## config.mk

```make
export PLATFORM = asap7
export DESIGN_NAME = seq_divider
export DESIGN_NICKNAME = d
export VERILOG_FILES = /design/src/rtl/seq_divider.sv
export SDC_FILE = /design/constraint.sdc
export NUM_CORES = 1
export LEC_CHECK = 0
export BUFFER_PORTS_ARGS = -buffer_cell BUFx4_ASAP7_75t_R
export CAP_MARGIN = 20
export CORE_ASPECT_RATIO = 1.25
export CORE_MARGIN = 1
export CORE_UTILIZATION = 41
export CORNER = BC
export DETAILED_ROUTE_END_ITERATION = 12
export GPL_TIMING_DRIVEN = 0
export PLACE_DENSITY_LB_ADDON = 0.3
export SYNTH_ARGS = -nofsm -noshare
export SYNTH_HDL_FRONTEND = slang
export SYNTH_SLANG_ARGS = --single-unit
```

## constraint.sdc

```tcl
# times in ps, capacitances in fF
create_clock -name clk -period 770 [get_ports clk]
set_input_delay 38.5 -clock clk [delete_from_list [all_inputs] [get_ports clk]]
set_output_delay 38.5 -clock clk [all_outputs]
set_load 0.5 [all_outputs]
```

## src/rtl/seq_divider.sv

```systemverilog
// rtl/seq_divider.sv - iterative unsigned restoring divider, one quotient bit per clock, start/done handshake
// Optional early divide-by-zero completion: SEQ_DIVIDER_DIV_ZERO_EN
module seq_divider #(
    parameter int WIDTH = 8
) (
    input  logic             clk,
    input  logic             rst_n,
    input  logic             start,
    input  logic [WIDTH-1:0] dividend,
    input  logic [WIDTH-1:0] divisor,
    output logic             busy,
    output logic             done,
    output logic [WIDTH-1:0] quotient,
    output logic [WIDTH-1:0] remainder,
    output logic             div_by_zero
);

    localparam int CW = (WIDTH > 2) ? $clog2(WIDTH) : 1;
    localparam logic [CW-1:0] LAST_STEP = CW'(WIDTH - 1);

    typedef enum logic [1:0] {
        S_IDLE,
        S_CALC,
        S_DONE
    } state_t;

    state_t           state_q, state_d;
    logic [CW-1:0]    count_q, count_d;
    logic [WIDTH:0]   prem_q, prem_d;
    logic [WIDTH-1:0] work_q, work_d;
    logic [WIDTH-1:0] dsor_q, dsor_d;
    logic [WIDTH-1:0] quo_q, quo_d;
    logic [WIDTH-1:0] rem_q, rem_d;
    logic             busy_q, busy_d;
    logic             done_q, done_d;
    logic             dbz_q, dbz_d;
`ifdef SEQ_DIVIDER_DIV_ZERO_EN
    logic             zero_q, zero_d;
`endif

    // work_q starts as the dividend; its MSB feeds the partial remainder while
    // quotient bits enter at the LSB, so after WIDTH steps it holds the quotient.
    logic [WIDTH+1:0] trial;
    logic [WIDTH:0]   shifted;
    logic             qbit;

    always_comb begin
        trial   = {prem_q, work_q[WIDTH-1]} - {2'b00, dsor_q};
        shifted = {prem_q[WIDTH-1:0], work_q[WIDTH-1]};
        qbit    = ~trial[WIDTH+1];

        state_d = state_q;
        count_d = count_q;
        prem_d  = prem_q;
        work_d  = work_q;
        dsor_d  = dsor_q;
        quo_d   = quo_q;
        rem_d   = rem_q;
        busy_d  = busy_q;
        done_d  = 1'b0;
        dbz_d   = dbz_q;
`ifdef SEQ_DIVIDER_DIV_ZERO_EN
        zero_d  = zero_q;
`endif

        case (state_q)
            S_IDLE, S_DONE: begin
                busy_d  = 1'b0;
                state_d = S_IDLE;
                if (start) begin
                    state_d = S_CALC;
                    busy_d  = 1'b1;
                    count_d = '0;
                    prem_d  = '0;
                    work_d  = dividend;
                    dsor_d  = divisor;
`ifdef SEQ_DIVIDER_DIV_ZERO_EN
                    zero_d  = (divisor == '0);
`endif
                end
            end
            S_CALC: begin
`ifdef SEQ_DIVIDER_DIV_ZERO_EN
                if (zero_q) begin
                    quo_d   = '1;
                    rem_d   = work_q;
                    dbz_d   = 1'b1;
                    state_d = S_DONE;
                    busy_d  = 1'b0;
                    done_d  = 1'b1;
                end else
`endif
                begin
                    prem_d  = qbit ? trial[WIDTH:0] : shifted;
                    work_d  = {work_q[WIDTH-2:0], qbit};
                    count_d = count_q + 1'b1;
                    if (count_q == LAST_STEP) begin
                        quo_d   = {work_q[WIDTH-2:0], qbit};
                        rem_d   = qbit ? trial[WIDTH-1:0] : shifted[WIDTH-1:0];
                        dbz_d   = 1'b0;
                        state_d = S_DONE;
                        busy_d  = 1'b0;
                        done_d  = 1'b1;
                    end
                end
            end
            default: begin
                state_d = S_IDLE;
                busy_d  = 1'b0;
            end
        endcase
    end

    always_ff @(posedge clk or negedge rst_n) begin
        if (!rst_n) begin
            state_q <= S_IDLE;
            count_q <= '0;
            prem_q  <= '0;
            work_q  <= '0;
            dsor_q  <= '0;
            quo_q   <= '0;
            rem_q   <= '0;
            busy_q  <= 1'b0;
            done_q  <= 1'b0;
            dbz_q   <= 1'b0;
`ifdef SEQ_DIVIDER_DIV_ZERO_EN
            zero_q  <= 1'b0;
`endif
        end else begin
            state_q <= state_d;
            count_q <= count_d;
            prem_q  <= prem_d;
            work_q  <= work_d;
            dsor_q  <= dsor_d;
            quo_q   <= quo_d;
            rem_q   <= rem_d;
            busy_q  <= busy_d;
            done_q  <= done_d;
            dbz_q   <= dbz_d;
`ifdef SEQ_DIVIDER_DIV_ZERO_EN
            zero_q  <= zero_d;
`endif
        end
    end

    assign busy        = busy_q;
    assign done        = done_q;
    assign quotient    = quo_q;
    assign remainder   = rem_q;
    assign div_by_zero = dbz_q;

endmodule
```

==> results of run 1 <==
## layer usage
metal	track usage (%)	vias to the layer above	routed length, microns	part of all wire, %
M6	0	0	0	0
M4	1.91	20	57	7.4
M5	2.02	0	18	2.3
M3	14.6	129	403	52
M7	0	-	0	0
M1	-	1095	-	-
M2	14.6	1571	293	38
## sequential cells by signal, indices dropped and copies added (netlist names)
| signal | cells |
|---|---|
| prem_q | 9 |
| dsor_q | 8 |
| quotient | 8 |
| remainder | 8 |
| work_q | 8 |
| count_q | 3 |
| state_q | 2 |
| done | 1 |
## final timing paths
check	end	slack, ps	cells after the start	startpoint
setup / recovery	remainder[7]$_DFFE_PN0P_	489	11	dsor_q[0]$_DFFE_PN0P_
hold / removal	remainder[7]$_DFFE_PN0P_	8	1	rst_n
setup reg to reg	remainder[7]$_DFFE_PN0P_	489	11	dsor_q[0]$_DFFE_PN0P_
hold reg to reg	remainder[6]$_DFFE_PN0P_	47	1	remainder[6]$_DFFE_PN0P_
max in group asynchronous	prem_q[0]$_DFFE_PN0P_	741	1	rst_n
min in group clk	dsor_q[0]$_DFFE_PN0P_	8	2	divisor[0]
## power breakdown
part | total (mW) | leakage (nW) | internal [mW] | switching [mW]
Sequential | 0.199 | 5.45 | 0.159 | 0.0403
Clock | 0.0532 | 0.589 | 0.0185 | 0.0347
Combinational | 0.462 | 17.7 | 0.251 | 0.211
## cell usage after synthesis (all sizes together) (5+ instances only)
cell type  instances  share of area, %
OA21              12               3.0
AO32              12               3.5
NOR2              13               2.8
AO21              26               5.6
OA211              5               1.4
AND2              17               3.7
AND4               5               1.4
DFFASRHQN         47                44
BUF               14               3.1
XNOR2              9               3.6
INV               46               5.1
NAND2             14               3.0
OR3               14               3.1
## stage by stage
| stage | area (sq um) | setup WS (ps) | hold WS, ps | total power, mW |
|---|---|---|---|---|
| after floorplan | 42.5 | 506 | 21.6 | 0.591 |
| after global placement | 48.5 | 496 | 45.8 | 0.660 |
| after detailed placement | 48.5 | 494 | 46.3 | 0.665 |
| after CTS | 49.5 | 490 | 8.31 | 0.716 |
| after global routing | 49.5 | 481 | 6.07 | 0.742 |
| final | 49.5 | 489 | 7.88 | 0.714 |
## cell families (layout without fill, tap and decap cells)
logic type | after synthesis | count (layout) | share of synthesized area [%]
AO/OA/AOI/OAI | 79 | 79 | 23.0
other | 2 | 48 | 0.216
AND/OR/NAND/NOR | 79 | 79 | 18.8
flip-flops | 47 | 47 | 44.0
buffers and inverters | 60 | 104 | 8.21
XOR/XNOR | 10 | 10 | 3.96
adder cells (fa/ha/maj) | 5 | 5 | 1.80
## cells in the final DEF, fill, tap and decap left out, types with 2 or more instances in the layout
cell         instances
OR3x2                2
NAND2x1             14
OR4x1                2
AO21x1              26
BUFx4               41
NOR2x1              13
AND3x1               2
OR2x2                2
NOR3x1               4
AND4x2               4
OA21x2              12
INVx4                2
OAI21x1              3
XNOR2x2              9
AOI211x1             2
INVx2                2
AO22x1               2
INVx1               43
BUFx6f               3
TIEHIx1             47
OR3x1               12
AOI221x1             2
AO221x2              3
BUFx2               11
AND2x2              17
MAJx2                4
OR5x1                3
DFFASRHQNx1         47
OA211x2              5
OA31x2               4
OA222x2              2
AO32x1              12
AOI21x1              4
## area by class of cell
| cell class | instances | area (sq um) | share of cell area, % |
|---|---|---|---|
| clock inverter | 3 | 0.481 | 0.972 |
| tap | 80 | 2.33 | 4.71 |
| timing repair buffer | 36 | 3.67 | 7.42 |
| multi-input combinational | 173 | 19.3 | 38.9 |
| buffer | 14 | 1.24 | 2.50 |
| tie | 48 | 2.10 | 4.24 |
| sequential | 47 | 17.8 | 36.0 |
| clock buffer | 5 | 0.510 | 1.03 |
| inverter | 46 | 2.08 | 4.21 |
==> results_tabular.tex, run 1 <==
\begin{tabular}{lr}
\hline
Metric & Value \\
\hline
\multicolumn{2}{l}{\textbf{Status}} \\
\quad Run status & finished clean \\
\multicolumn{2}{l}{\textbf{Placement}} \\
\quad RePlAce Congestion & 0.553 \\
\quad IO Port Bufs & 36 \\
\quad HPWL after DPL & 575 microns \\
\quad Cell Count Post-Placement & about 440 \\
\multicolumn{2}{l}{\textbf{Setup path}} \\
\quad Buffers plus inverters on the worst setup path & 3 \\
\quad Maximum fanout count along the critical path & 10 \\
\quad Ordered list of cells on the worst path & INVx1 > AND2x2 > FAx1 > MAJx2 > OA21x2 > OA211x2 > BUFx6f > OR3x2 > BUFx6f > NAND3x1 > AND3x1 \\
\quad CP top delay family & simple AND/OR/NAND/NOR gates \\
\quad Worst Setup End Kind & flip-flop \\
\quad Data required time at the worst endpoint & around 800 ps \\
\quad Data arrival time at the worst-slack endpoint & 313 ps \\
\quad Peak per-stage delay on the critical path & roughly 50 ps \\
\quad Setup CP Type & reg2reg \\
\quad Crit path max-delay cell type & DFFASRHQNx1 \\
\quad Worst path most repeated cell & BUFx6f \\
\quad Sort of element at the start of the critical path & flip-flop \\
\multicolumn{2}{l}{\textbf{Layout}} \\
\quad Final nets & 391 \\
\quad Count of placed standard cells in the final layout, fillers left out & 452 \\
\quad Layout-stage area growth over the synthesis result & 22.3\% \\
\quad Util after Layout & about 52\% \\
\quad Antenna fix cells & 0 \\
\quad Share of final-layout standard cells stronger than drive strength 1 & 34.4\% \\
\quad Layout filler cell count & 519 \\
\multicolumn{2}{l}{\textbf{Flow run}} \\
\quad Max-cap viol count & 0 \\
\multicolumn{2}{l}{\textbf{Power}} \\
\quad Max rail drop VDD & between 0.003 and 0.004 V \\
\quad Ratio of total power to cell area & 14400 nW/um\^{}2 \\
\quad Total leakage power & approximately 24 nW \\
\multicolumn{2}{l}{\textbf{Synthesis}} \\
\quad Distinct cell type count after synthesis & 41 \\
\quad Synth Instances & 282 \\
\quad Register bit total from synthesis & 47 \\
\quad Proportion of synthesized flip-flops having asynchronous set or reset & 100\% \\
\quad Netlist area before placement & 40.5 sq um \\
\quad Post-synthesis average cell area & between 0.1 and 0.15 sq um \\
\quad Proportion of synthesized chip area in sequential cells & 44.0\% \\
\quad Yosys warnings & 1 \\
\quad Most used flip-flop cell after synthesis & DFFASRHQNx1 \\
\multicolumn{2}{l}{\textbf{Clock network}} \\
\quad Clk Tree Root Cell & BUFx4 \\
\quad CTS Buf Count & 5 \\
\quad Clock tree from TritonCTS & done \\
\quad Maximum level of the CTS H-tree & 2 \\
\quad Number of buffers inserted by hold repair at cts & 0 \\
\quad Post-CTS Setup Bufs & 0 \\
\quad Max clock buf depth & 2 \\
\quad Clock edge transition at the registers on the reported setup and hold paths & 23 ps \\
\quad Resize count post-CTS & 0 \\
\quad Later-pin clock latency in the skew report & 46 ps \\
\quad Clk sink count & 47 \\
\multicolumn{2}{l}{\textbf{Die}} \\
\quad Number of cell rows & 40 \\
\quad Vertical extent of the die & 13.1 microns \\
\quad Number of ports placed on the die boundary & 38 \\
\quad Initial cell density of the core & around 42\% \\
\quad Chip width & 10.9 microns \\
\quad Die area & between 100 and 150 sq um \\
\quad Core outline area & $\sim$96 sq um \\
\multicolumn{2}{l}{\textbf{STA}} \\
\quad Count of final hold-check violations & 0 \\
\quad Slew headroom & 72.2\% \\
\quad Setup Skew & 4.11 ps \\
\quad Final-layout setup total negative slack & 0 ps \\
\quad Worst-Margin Slew & 89.0 ps \\
\quad Post-route fraction of the period consumed by the critical path & 36.6\% \\
\quad Setup-failing EPs final & 0 \\
\quad Final critical-path required period & 281 ps \\
\quad Max Clock Freq & 3550 MHz \\
\quad Number of slew-limit violations in the final report & 0 \\
\quad Setup repair after global routing missed its margin & no \\
\multicolumn{2}{l}{\textbf{Global routing}} \\
\quad Overall Global Routing Usage & 6.81\% \\
\quad Number of global-route vias before repair & 2696 \\
\quad Largest net degree at the start of global routing & 48 \\
\quad Gr ovfl total & 0 \\
\quad First-pass GRT wire length & roughly 1300 microns \\
\multicolumn{2}{l}{\textbf{Min path}} \\
\quad Class of the most critical hold timing path & in2async \\
\multicolumn{2}{l}{\textbf{Routing}} \\
\quad Pre-antenna DRT Iters & 4 \\
\quad Average detailed-routed wire length per instance & roughly 1.7 microns \\
\quad Violation count after the first detailed-routing iteration & 63 \\
\quad Total wire length & 773 microns \\
\quad DR vias/cell & 6.23 \\
\quad Antenna Violating Nets Remaining & 0 \\
\quad DRC violation count after routing & 0 \\
\quad Count of vias placed by the detailed router & 2815 \\
\hline
\end{tabular}
No activity file was read; power rests on OpenSTA's default activity.
==> run 2: changes to the inputs <==
--- a/config.mk
+++ b/config.mk
@@ -5,6 +5,7 @@
 export SDC_FILE = /design/constraint.sdc
 export NUM_CORES = 1
 export LEC_CHECK = 0
+export ABC_AREA = 1
 export BUFFER_PORTS_ARGS = -buffer_cell BUFx4_ASAP7_75t_R
 export CAP_MARGIN = 20
 export CORE_ASPECT_RATIO = 1.25
==> constraint.sdc (replaced) <==
# times in ps, capacitances in fF
create_clock -name clk -period 237 [get_ports clk]
set_input_delay 11.85 -clock clk [delete_from_list [all_inputs] [get_ports clk]]
set_output_delay 11.85 -clock clk [all_outputs]
set_load 0.5 [all_outputs]
==> run 2 against run 1 <==
Effect of this change:
- the flow now finishes with violations (setup timing)
- global-route usage rose by 0.31 points
- register-to-register slack worse by 490 ps
- clock skew down 0.71 ps
==> results_tabular.tex, run 2 <==
\begin{tabular}{lr}
\hline
Metric & Value \\
\hline
\multicolumn{2}{l}{\textbf{Setup path}} \\
\quad Sort of element at the start of the critical path & flip-flop (unchanged) \\
\quad Maximum fanout count along the critical path & 5 (was 10) \\
\quad CP top delay family & simple AND/OR/NAND/NOR gates (unchanged) \\
\quad Buffers plus inverters on the worst setup path & 3 (unchanged) \\
\quad Crit path max-delay cell type & DFFASRHQNx1 (unchanged) \\
\quad Data required time at the worst endpoint & 267 ps (was 801 ps) \\
\quad Data arrival time at the worst-slack endpoint & 268 ps (was 313 ps) \\
\quad Peak per-stage delay on the critical path & 45 ps (was 50 ps) \\
\quad Setup CP Type & reg2reg (unchanged) \\
\quad Worst path most repeated cell & NAND2x1 (was BUFx6f) \\
\quad Ordered list of cells on the worst path & INVx1 > NAND2x1 > INVx1 > FAx1 > NAND2x1 > OAI21x1 > AOI21x1 > NAND3x2 > NAND2x2 > BUFx6f > NAND2x1 > NAND2x1 > AOI21x1 (was INVx1 > AND2x2 > FAx1 > MAJx2 > OA21x2 > OA211x2 > BUFx6f > OR3x2 > BUFx6f > NAND3x1 > AND3x1) \\
\quad Worst Setup End Kind & flip-flop (unchanged) \\
\multicolumn{2}{l}{\textbf{Global routing}} \\
\quad Global routing usage on M4 & 2.05\% (was 1.91\%) \\
\quad Overall Global Routing Usage & 7.12\% (was 6.81\%) \\
\quad Largest net degree at the start of global routing & 46 (was 48) \\
\quad Most heavily used metal layer in global routing & M3 (unchanged) \\
\quad First-pass GRT wire length & 1370 microns (was 1270 microns) \\
\quad Gr ovfl total & 0 (unchanged) \\
\quad GR M2 Demand/Resource & 13.5\% (was 14.6\%) \\
\quad M3 routing resource usage after global routing & 16.6\% (was 14.6\%) \\
\quad Number of global-route vias before repair & 3049 (was 2696) \\
\multicolumn{2}{l}{\textbf{Layout}} \\
\quad Register with the most flip-flops & prem\_q (unchanged) \\
\quad Antenna fix cells & 0 (unchanged) \\
\quad Leading cell types in the layout, fill and taps excluded & 47 x INVx1, 47 x DFFASRHQNx1, 47 x TIEHIx1 (was 47 x DFFASRHQNx1, 47 x TIEHIx1, 43 x INVx1) \\
\quad Layout filler cell count & 546 (was 519) \\
\quad Flip-flop and latch area & 17.8 sq um (unchanged) \\
\quad Count of placed standard cells in the final layout, fillers left out & 537 (was 452) \\
\quad Layout-stage area growth over the synthesis result & 32.4\% (was 22.3\%) \\
\quad Max reg flops & 9 (unchanged) \\
\quad Util after Layout & 56.1\% (was 51.8\%) \\
\quad Multi-input combinational cell area & 21.4 sq um (was 19.3 sq um) \\
\quad Share of final-layout standard cells stronger than drive strength 1 & 33.2\% (was 34.4\%) \\
\quad Final nets & 474 (was 391) \\
\multicolumn{2}{l}{\textbf{Synthesis}} \\
\quad Most used flip-flop cell after synthesis & DFFASRHQNx1 (unchanged) \\
\quad Post-synth top area cell & DFFASRHQNx1 (unchanged) \\
\quad Most used standard cell by instance count after synthesis & INVx1 (was DFFASRHQNx1) \\
\quad Fraction of post-synthesis cell area in the top cell type by area & 42.1\% (was 44.0\%) \\
\quad Most frequent cells after synthesis & 48 x INVx1, 47 x DFFASRHQNx1, 47 x NAND2x1 (was 47 x DFFASRHQNx1, 43 x INVx1, 26 x AO21x1) \\
\quad Top post-synthesis cells by area & DFFASRHQNx1 42\%, NAND2x1 9.7\%, NOR2x1 7.0\%, OAI21x1 5.2\%, AO21x1 5.0\% (was DFFASRHQNx1 44\%, AO21x1 5.6\%, INVx1 4.6\%, AND2x2 3.7\%, XNOR2x2 3.6\%) \\
\quad Synth Instances & 313 (was 282) \\
\quad Proportion of synthesized flip-flops having asynchronous set or reset & 100\% (unchanged) \\
\quad Distinct cell type count after synthesis & 30 (was 41) \\
\quad Register bit total from synthesis & 47 (unchanged) \\
\quad Proportion of synthesized chip area in sequential cells & 42.1\% (was 44.0\%) \\
\quad Netlist area before placement & 42.3 sq um (was 40.5 sq um) \\
\quad Post-synthesis average cell area & 0.135 sq um (was 0.144 sq um) \\
\quad Yosys warnings & 1 (unchanged) \\
\multicolumn{2}{l}{\textbf{Die}} \\
\quad Chip width & 11.1 microns (was 10.9 microns) \\
\quad Number of cell rows & 41 (was 40) \\
\quad Die area & 148 sq um (was 143 sq um) \\
\quad Core outline area & 99.8 sq um (was 95.6 sq um) \\
\quad Initial cell density of the core & 42.4\% (was 42.3\%) \\
\quad Vertical extent of the die & 13.4 microns (was 13.1 microns) \\
\quad Number of ports placed on the die boundary & 38 (unchanged) \\
\multicolumn{2}{l}{\textbf{Routing}} \\
\quad Count of vias placed by the detailed router & 3013 (was 2815) \\
\quad Pre-antenna DRT Iters & 3 (was 4) \\
\quad Average detailed-routed wire length per instance & 1.52 microns (was 1.71 microns) \\
\quad Antenna Violating Nets Remaining & 0 (unchanged) \\
\quad Violation count after the first detailed-routing iteration & 45 (was 63) \\
\quad DR vias/cell & 5.61 (was 6.23) \\
\quad DRC violation count after routing & 0 (unchanged) \\
\quad Total wire length & 815 microns (was 773 microns) \\
\multicolumn{2}{l}{\textbf{Placement}} \\
\quad HPWL after DPL & 592 microns (was 575 microns) \\
\quad Cell Count Post-Placement & 477 (was 444) \\
\quad RePlAce Congestion & 0.535 (was 0.553) \\
\quad IO Port Bufs & 36 (unchanged) \\
\multicolumn{2}{l}{\textbf{STA}} \\
\quad Final critical-path required period & 238 ps (was 281 ps) \\
\quad Worst-Margin Slew & 152 ps (was 89.0 ps) \\
\quad Setup repair after global routing missed its margin & yes (was no) \\
\quad Slew headroom & 52.5\% (was 72.2\%) \\
\quad Final-layout worst hold slack & 7.54 ps (was 7.88 ps) \\
\quad Count of final hold-check violations & 0 (unchanged) \\
\quad Setup-failing EPs final & 4 (was 0) \\
\quad Post-route fraction of the period consumed by the critical path & 100\% (was 36.6\%) \\
\quad PnR worst setup slack & -0.671 ps (was 489 ps) \\
\quad Max Clock Freq & 4210 MHz (was 3550 MHz) \\
\quad Setup Skew & 3.40 ps (was 4.11 ps) \\
\quad Number of slew-limit violations in the final report & 0 (unchanged) \\
\multicolumn{2}{l}{\textbf{Min path}} \\
\quad Class of the most critical hold timing path & in2reg (was in2async) \\
\multicolumn{2}{l}{\textbf{Clock network}} \\
\quad Clk sink count & 47 (unchanged) \\
\quad Clk Tree Root Cell & BUFx4 (unchanged) \\
\quad Max clock buf depth & 2 (unchanged) \\
\quad Later-pin clock latency in the skew report & 44 ps (was 46 ps) \\
\quad Clock edge transition at the registers on the reported setup and hold paths & 21 ps (was 23 ps) \\
\quad CTS Buf Count & 5 (unchanged) \\
\quad Clock tree from TritonCTS & done (unchanged) \\
\quad Maximum level of the CTS H-tree & 2 (unchanged) \\
\multicolumn{2}{l}{\textbf{Status}} \\
\quad Run status & finished with violations (was finished clean) \\
\quad Violations in the final reports & setup timing \\
\multicolumn{2}{l}{\textbf{Flow run}} \\
\quad Max-cap viol count & 0 (unchanged) \\
\hline
\end{tabular}
-- run 2: per-stage QoR --
stage	setup slack (ps)	TNS [ps]	cell area, sq um
after detailed placement	-22.1	-334	50.4
after global routing	-11.3	-150	56.0
final	-0.671	-1.64	56.0
after global placement	-20.3	-299	50.4
after CTS	-7.61	-102	55.2
after floorplan	-1.80	-17.3	44.3
-- run 2: worst reg2reg max path, stage by stage, from the launching register on --
cell,delay (ps)
DFFASRHQNx1,45
INVx1,9
NAND2x1,11
INVx1,11
FAx1,26
NAND2x1,11
OAI21x1,15
AOI21x1,19
NAND3x2,20
NAND2x2,10
BUFx6f,16
NAND2x1,10
NAND2x1,12
AOI21x1,11
-- run 2: timing repair --
| action | 4_1_cts | 5_1_grt |
|---|---|---|
| pin swaps | 9 | 6 |
| hold buffers | 35 | 1 |
| resized for setup | 4 | 4 |
| endpoints found under the setup margin | 18 | 18 |
| setup buffers | 11 | 5 |
| endpoints found under the hold margin | 63 | 1 |
-- run 2: area by class of cell --
type                       count  share of cell area (%)
clock buffer                   7                    1.53
timing repair buffer          88                    14.3
tie                           48                    3.75
buffer                        11                    1.77
inverter                      53                    4.34
tap                           82                    4.27
clock inverter                 1                   0.156
multi-input combinational    200                    38.1
sequential                    47                    31.8
-- run 2: path summary, 6_finish.rpt --
path                                             start                        to  slack, ps  depth (start not counted)
worst max register to register   dsor_q[0]$_DFFE_PN0P_  remainder[4]$_DFFE_PN0P_       -0.7                         13
min in group asynchronous                        rst_n   quotient[3]$_DFFE_PN0P_         11                          5
worst max-delay path             dsor_q[0]$_DFFE_PN0P_  remainder[4]$_DFFE_PN0P_       -0.7                         13
max in group asynchronous                        rst_n     prem_q[0]$_DFFE_PN0P_        159                          5
worst min register to register  count_q[0]$_DFFE_PN0P_    count_q[0]$_DFFE_PN0P_         47                          1
worst min-delay path                        divisor[4]     dsor_q[4]$_DFFE_PN0P_          8                          4
-- run 2: logic make-up after synthesis --
group	synth area share, %
flip-flops	42.1
other	0.207
AND/OR/NAND/NOR	25.1
AO/OA/AOI/OAI	18.7
XOR/XNOR	5.37
buffers and inverters	8.06
adder cells (fa/ha/maj)	0.482
-- run 2: routing by layer --
layer  up-vias  wire, microns
M1        1204              -
M2        1663            278
M3         117            461
M4          29             46
M5           0             28
M6           0              0
M7           -              0
Power of run 2 is left out: the tool's default activity adds up to more than one toggle a clock period on the data nets, which glitch-free logic cannot reach.
==> run 3: changes to the inputs <==
--- a/config.mk
+++ b/config.mk
@@ -10,11 +10,11 @@
 export CAP_MARGIN = 20
 export CORE_ASPECT_RATIO = 1.25
 export CORE_MARGIN = 1
-export CORE_UTILIZATION = 41
+export CORE_UTILIZATION = 36
 export CORNER = BC
 export DETAILED_ROUTE_END_ITERATION = 12
-export GPL_TIMING_DRIVEN = 0
 export PLACE_DENSITY_LB_ADDON = 0.3
+export SETUP_SLACK_MARGIN = 10.0
 export SYNTH_ARGS = -nofsm -noshare
 export SYNTH_HDL_FRONTEND = slang
 export SYNTH_SLANG_ARGS = --single-unit
==> run 3 against run 2 <==
Effect of this change:
- the run now ends clean
- worst hold slack lost 0.63 ps
- register-to-register slack gained 3 ps
- routed wire length shrank 2.7%
- final area grew 1.2%
- via count shrank 0.90%
- non-clock buffer count grew 2
- clock skew grew 1.4 ps
- critical path depth is the same
- sequential share of layout area shrank 0.38 points
- count of clock-buffer cells in the layout shrank 1
==> results_tabular.tex, run 3 (synthesized netlist as in run 2, its figures left out) <==
\begin{tabular}{lr}
\hline
Metric & Value \\
\hline
\multicolumn{2}{l}{\textbf{Routing}} \\
\quad Routed length on M4 & 40 microns (was 46 microns) \\
\quad Count of vias placed by the detailed router & 2986 (was 3013) \\
\quad DRC violation count after routing & 0 (unchanged) \\
\quad Violation count after the first detailed-routing iteration & 82 (was 45) \\
\quad Routed length on M2 & 273 microns (was 278 microns) \\
\quad DR vias/cell & 5.48 (was 5.61) \\
\quad Pre-antenna DRT Iters & 4 (was 3) \\
\quad Total wire length & 793 microns (was 815 microns) \\
\quad Antenna Violating Nets Remaining & 0 (unchanged) \\
\quad M3 routed wirelength & 459 microns (was 461 microns) \\
\quad Average detailed-routed wire length per instance & 1.46 microns (was 1.52 microns) \\
\multicolumn{2}{l}{\textbf{Clock network}} \\
\quad Clock edge transition at the registers on the reported setup and hold paths & 22 ps (was 21 ps) \\
\quad Clock tree from TritonCTS & done (unchanged) \\
\quad Clk Tree Root Cell & BUFx4 (unchanged) \\
\quad Clk sink count & 47 (unchanged) \\
\quad Maximum level of the CTS H-tree & 2 (unchanged) \\
\quad Later-pin clock latency in the skew report & 45 ps (was 44 ps) \\
\quad CTS Buf Count & 5 (unchanged) \\
\quad Max clock buf depth & 2 (unchanged) \\
\multicolumn{2}{l}{\textbf{STA}} \\
\quad Final critical-path required period & 235 ps (was 238 ps) \\
\quad Post-route fraction of the period consumed by the critical path & 99.0\% (was 100\%) \\
\quad Worst-Margin Slew & 190 ps (was 152 ps) \\
\quad Count of final hold-check violations & 0 (unchanged) \\
\quad Setup repair after global routing missed its margin & yes (unchanged) \\
\quad Number of slew-limit violations in the final report & 0 (unchanged) \\
\quad Slew headroom & 40.8\% (was 52.5\%) \\
\quad Setup-failing EPs final & 0 (was 4) \\
\quad Setup Skew & 4.75 ps (was 3.40 ps) \\
\quad Max Clock Freq & 4260 MHz (was 4210 MHz) \\
\multicolumn{2}{l}{\textbf{Setup path}} \\
\quad Buffers plus inverters on the worst setup path & 5 (was 3) \\
\quad Worst path most repeated cell & INVx1 (was NAND2x1) \\
\quad Sort of element at the start of the critical path & flip-flop (unchanged) \\
\quad Crit path max-delay cell type & DFFASRHQNx1 (unchanged) \\
\quad Ordered list of cells on the worst path & INVx1 > NAND2x1 > INVx1 > FAx1 > INVx1 > NOR2x1 > AOI21x1 > OAI21x1 > OAI21x1 > NAND2x2 > BUFx6f > BUFx3 > AO21x1 (was INVx1 > NAND2x1 > INVx1 > FAx1 > NAND2x1 > OAI21x1 > AOI21x1 > NAND3x2 > NAND2x2 > BUFx6f > NAND2x1 > NAND2x1 > AOI21x1) \\
\quad Maximum fanout count along the critical path & 5 (unchanged) \\
\quad Peak per-stage delay on the critical path & 46 ps (was 45 ps) \\
\quad Worst Setup End Kind & flip-flop (unchanged) \\
\quad Setup CP Type & reg2reg (unchanged) \\
\quad Data required time at the worst endpoint & 269 ps (was 267 ps) \\
\quad CP top delay family & buffers and inverters (was simple AND/OR/NAND/NOR gates) \\
\quad Data arrival time at the worst-slack endpoint & 267 ps (was 268 ps) \\
\multicolumn{2}{l}{\textbf{Flow run}} \\
\quad Max-cap viol count & 0 (unchanged) \\
\multicolumn{2}{l}{\textbf{Global routing}} \\
\quad Number of global-route vias before repair & 3025 (was 3049) \\
\quad Overall Global Routing Usage & 6.31\% (was 7.12\%) \\
\quad Most heavily used metal layer in global routing & M3 (unchanged) \\
\quad Gr ovfl total & 0 (unchanged) \\
\quad Global routing usage on M4 & 1.69\% (was 2.05\%) \\
\quad First-pass GRT wire length & 1350 microns (was 1370 microns) \\
\quad M3 routing resource usage after global routing & 14.7\% (was 16.6\%) \\
\quad GR M2 Demand/Resource & 12.3\% (was 13.5\%) \\
\quad Largest net degree at the start of global routing & 48 (was 46) \\
\multicolumn{2}{l}{\textbf{Die}} \\
\quad Vertical extent of the die & 14.1 microns (was 13.4 microns) \\
\quad Number of cell rows & 44 (was 41) \\
\quad Die area & 165 sq um (was 148 sq um) \\
\quad Core outline area & 115 sq um (was 99.8 sq um) \\
\quad Initial cell density of the core & 36.9\% (was 42.4\%) \\
\quad Chip width & 11.7 microns (was 11.1 microns) \\
\quad Number of ports placed on the die boundary & 38 (unchanged) \\
\multicolumn{2}{l}{\textbf{Layout}} \\
\quad Most frequent standard cell in the layout excluding fill and tap cells & INVx1 \\
\quad Leading cell types in the layout, fill and taps excluded & 48 x INVx1, 47 x DFFASRHQNx1, 47 x TIEHIx1 (was 47 x INVx1, 47 x DFFASRHQNx1, 47 x TIEHIx1) \\
\quad Max reg flops & 9 (unchanged) \\
\quad Layout-stage area growth over the synthesis result & 34.0\% (was 32.4\%) \\
\quad Final nets & 476 (was 474) \\
\quad Register with the most flip-flops & prem\_q (unchanged) \\
\quad Util after Layout & 49.4\% (was 56.1\%) \\
\quad Antenna fix cells & 0 (unchanged) \\
\quad Layout filler cell count & 606 (was 546) \\
\quad Share of final-layout standard cells stronger than drive strength 1 & 35.2\% (was 33.2\%) \\
\multicolumn{2}{l}{\textbf{Placement}} \\
\quad RePlAce Congestion & 0.562 (was 0.535) \\
\quad IO Port Bufs & 36 (unchanged) \\
\quad HPWL after DPL & 610 microns (was 592 microns) \\
\multicolumn{2}{l}{\textbf{Status}} \\
\quad Run status & finished clean (was finished with violations) \\
\multicolumn{2}{l}{\textbf{Min path}} \\
\quad Class of the most critical hold timing path & in2reg (unchanged) \\
\hline
\end{tabular}
## run 3: final cells by class
cell class                      count  area, sq um  share of cell area (%)
Multi-Input combinational cell    200         21.8                    38.5
Sequential cell                    47         17.8                    31.4
Timing Repair Buffer              101         9.11                    16.1
Tap cell                           88         2.57                    4.52
Inverter                           53         2.42                    4.27
Tie cell                           48         2.10                    3.70
Clock buffer                        6        0.685                    1.21
Clock inverter                      2        0.190                   0.334
## run 3: worst paths after layout
kind / startpoint / to / slack (ps) / cells after the start
setup / recovery: dsor_q[0]$_DFFE_PN0P_ / work_q[0]$_DFFE_PN0P_ / 2 / 13
min in group asynchronous: rst_n / dsor_q[7]$_DFFE_PN0P_ / 10 / 3
max in group asynchronous: rst_n / remainder[3]$_DFFE_PN0P_ / 176 / 3
setup reg to reg: dsor_q[0]$_DFFE_PN0P_ / work_q[0]$_DFFE_PN0P_ / 2 / 13
hold / removal: divisor[6] / dsor_q[6]$_DFFE_PN0P_ / 7 / 4
hold reg to reg: count_q[0]$_DFFE_PN0P_ / count_q[0]$_DFFE_PN0P_ / 46 / 1
## run 3: worst reg2reg max path: stages (launching register included)
cell,delay [ps]
DFFASRHQNx1,46
INVx1,9
NAND2x1,10
INVx1,11
FAx1,27
INVx1,12
NOR2x1,10
AOI21x1,8
OAI21x1,16
OAI21x1,15
NAND2x2,14
BUFx6f,17
BUFx3,16
AO21x1,12
## run 3: timing repair
action	4_1_cts	5_1_grt
hold buffers	33	0
pin swaps	15	8
endpoints found under the setup margin	16	19
resized for setup	18	1
setup buffers	6	5
hold endpoints to repair	63	0
## run 3: metal layers
layer	vias to the layer above	share of wire [%]
M1	1208	-
M2	1661	34
M3	94	58
M4	23	5.0
M5	0	2.5
M6	0	0
M7	-	0
## run 3: through the flow
step / cells / setup WS, ps / TNS, ps / hold WS (ps) / cell area [sq um]
final: 545 / 2.30 / 0 / 6.92 / 56.7
after CTS: 541 / 1.18 / 0 / 6.26 / 56.3
after floorplan: 359 / -1.80 / -17.3 / -5.05 / 44.3
after detailed placement: 494 / 0.328 / 0 / 29.7 / 51.6
after global placement: 494 / 2.98 / 0 / 29.4 / 51.6
after global routing: 545 / -5.55 / -77.3 / 5.70 / 56.7
Power of run 3 is left out for the same reason.
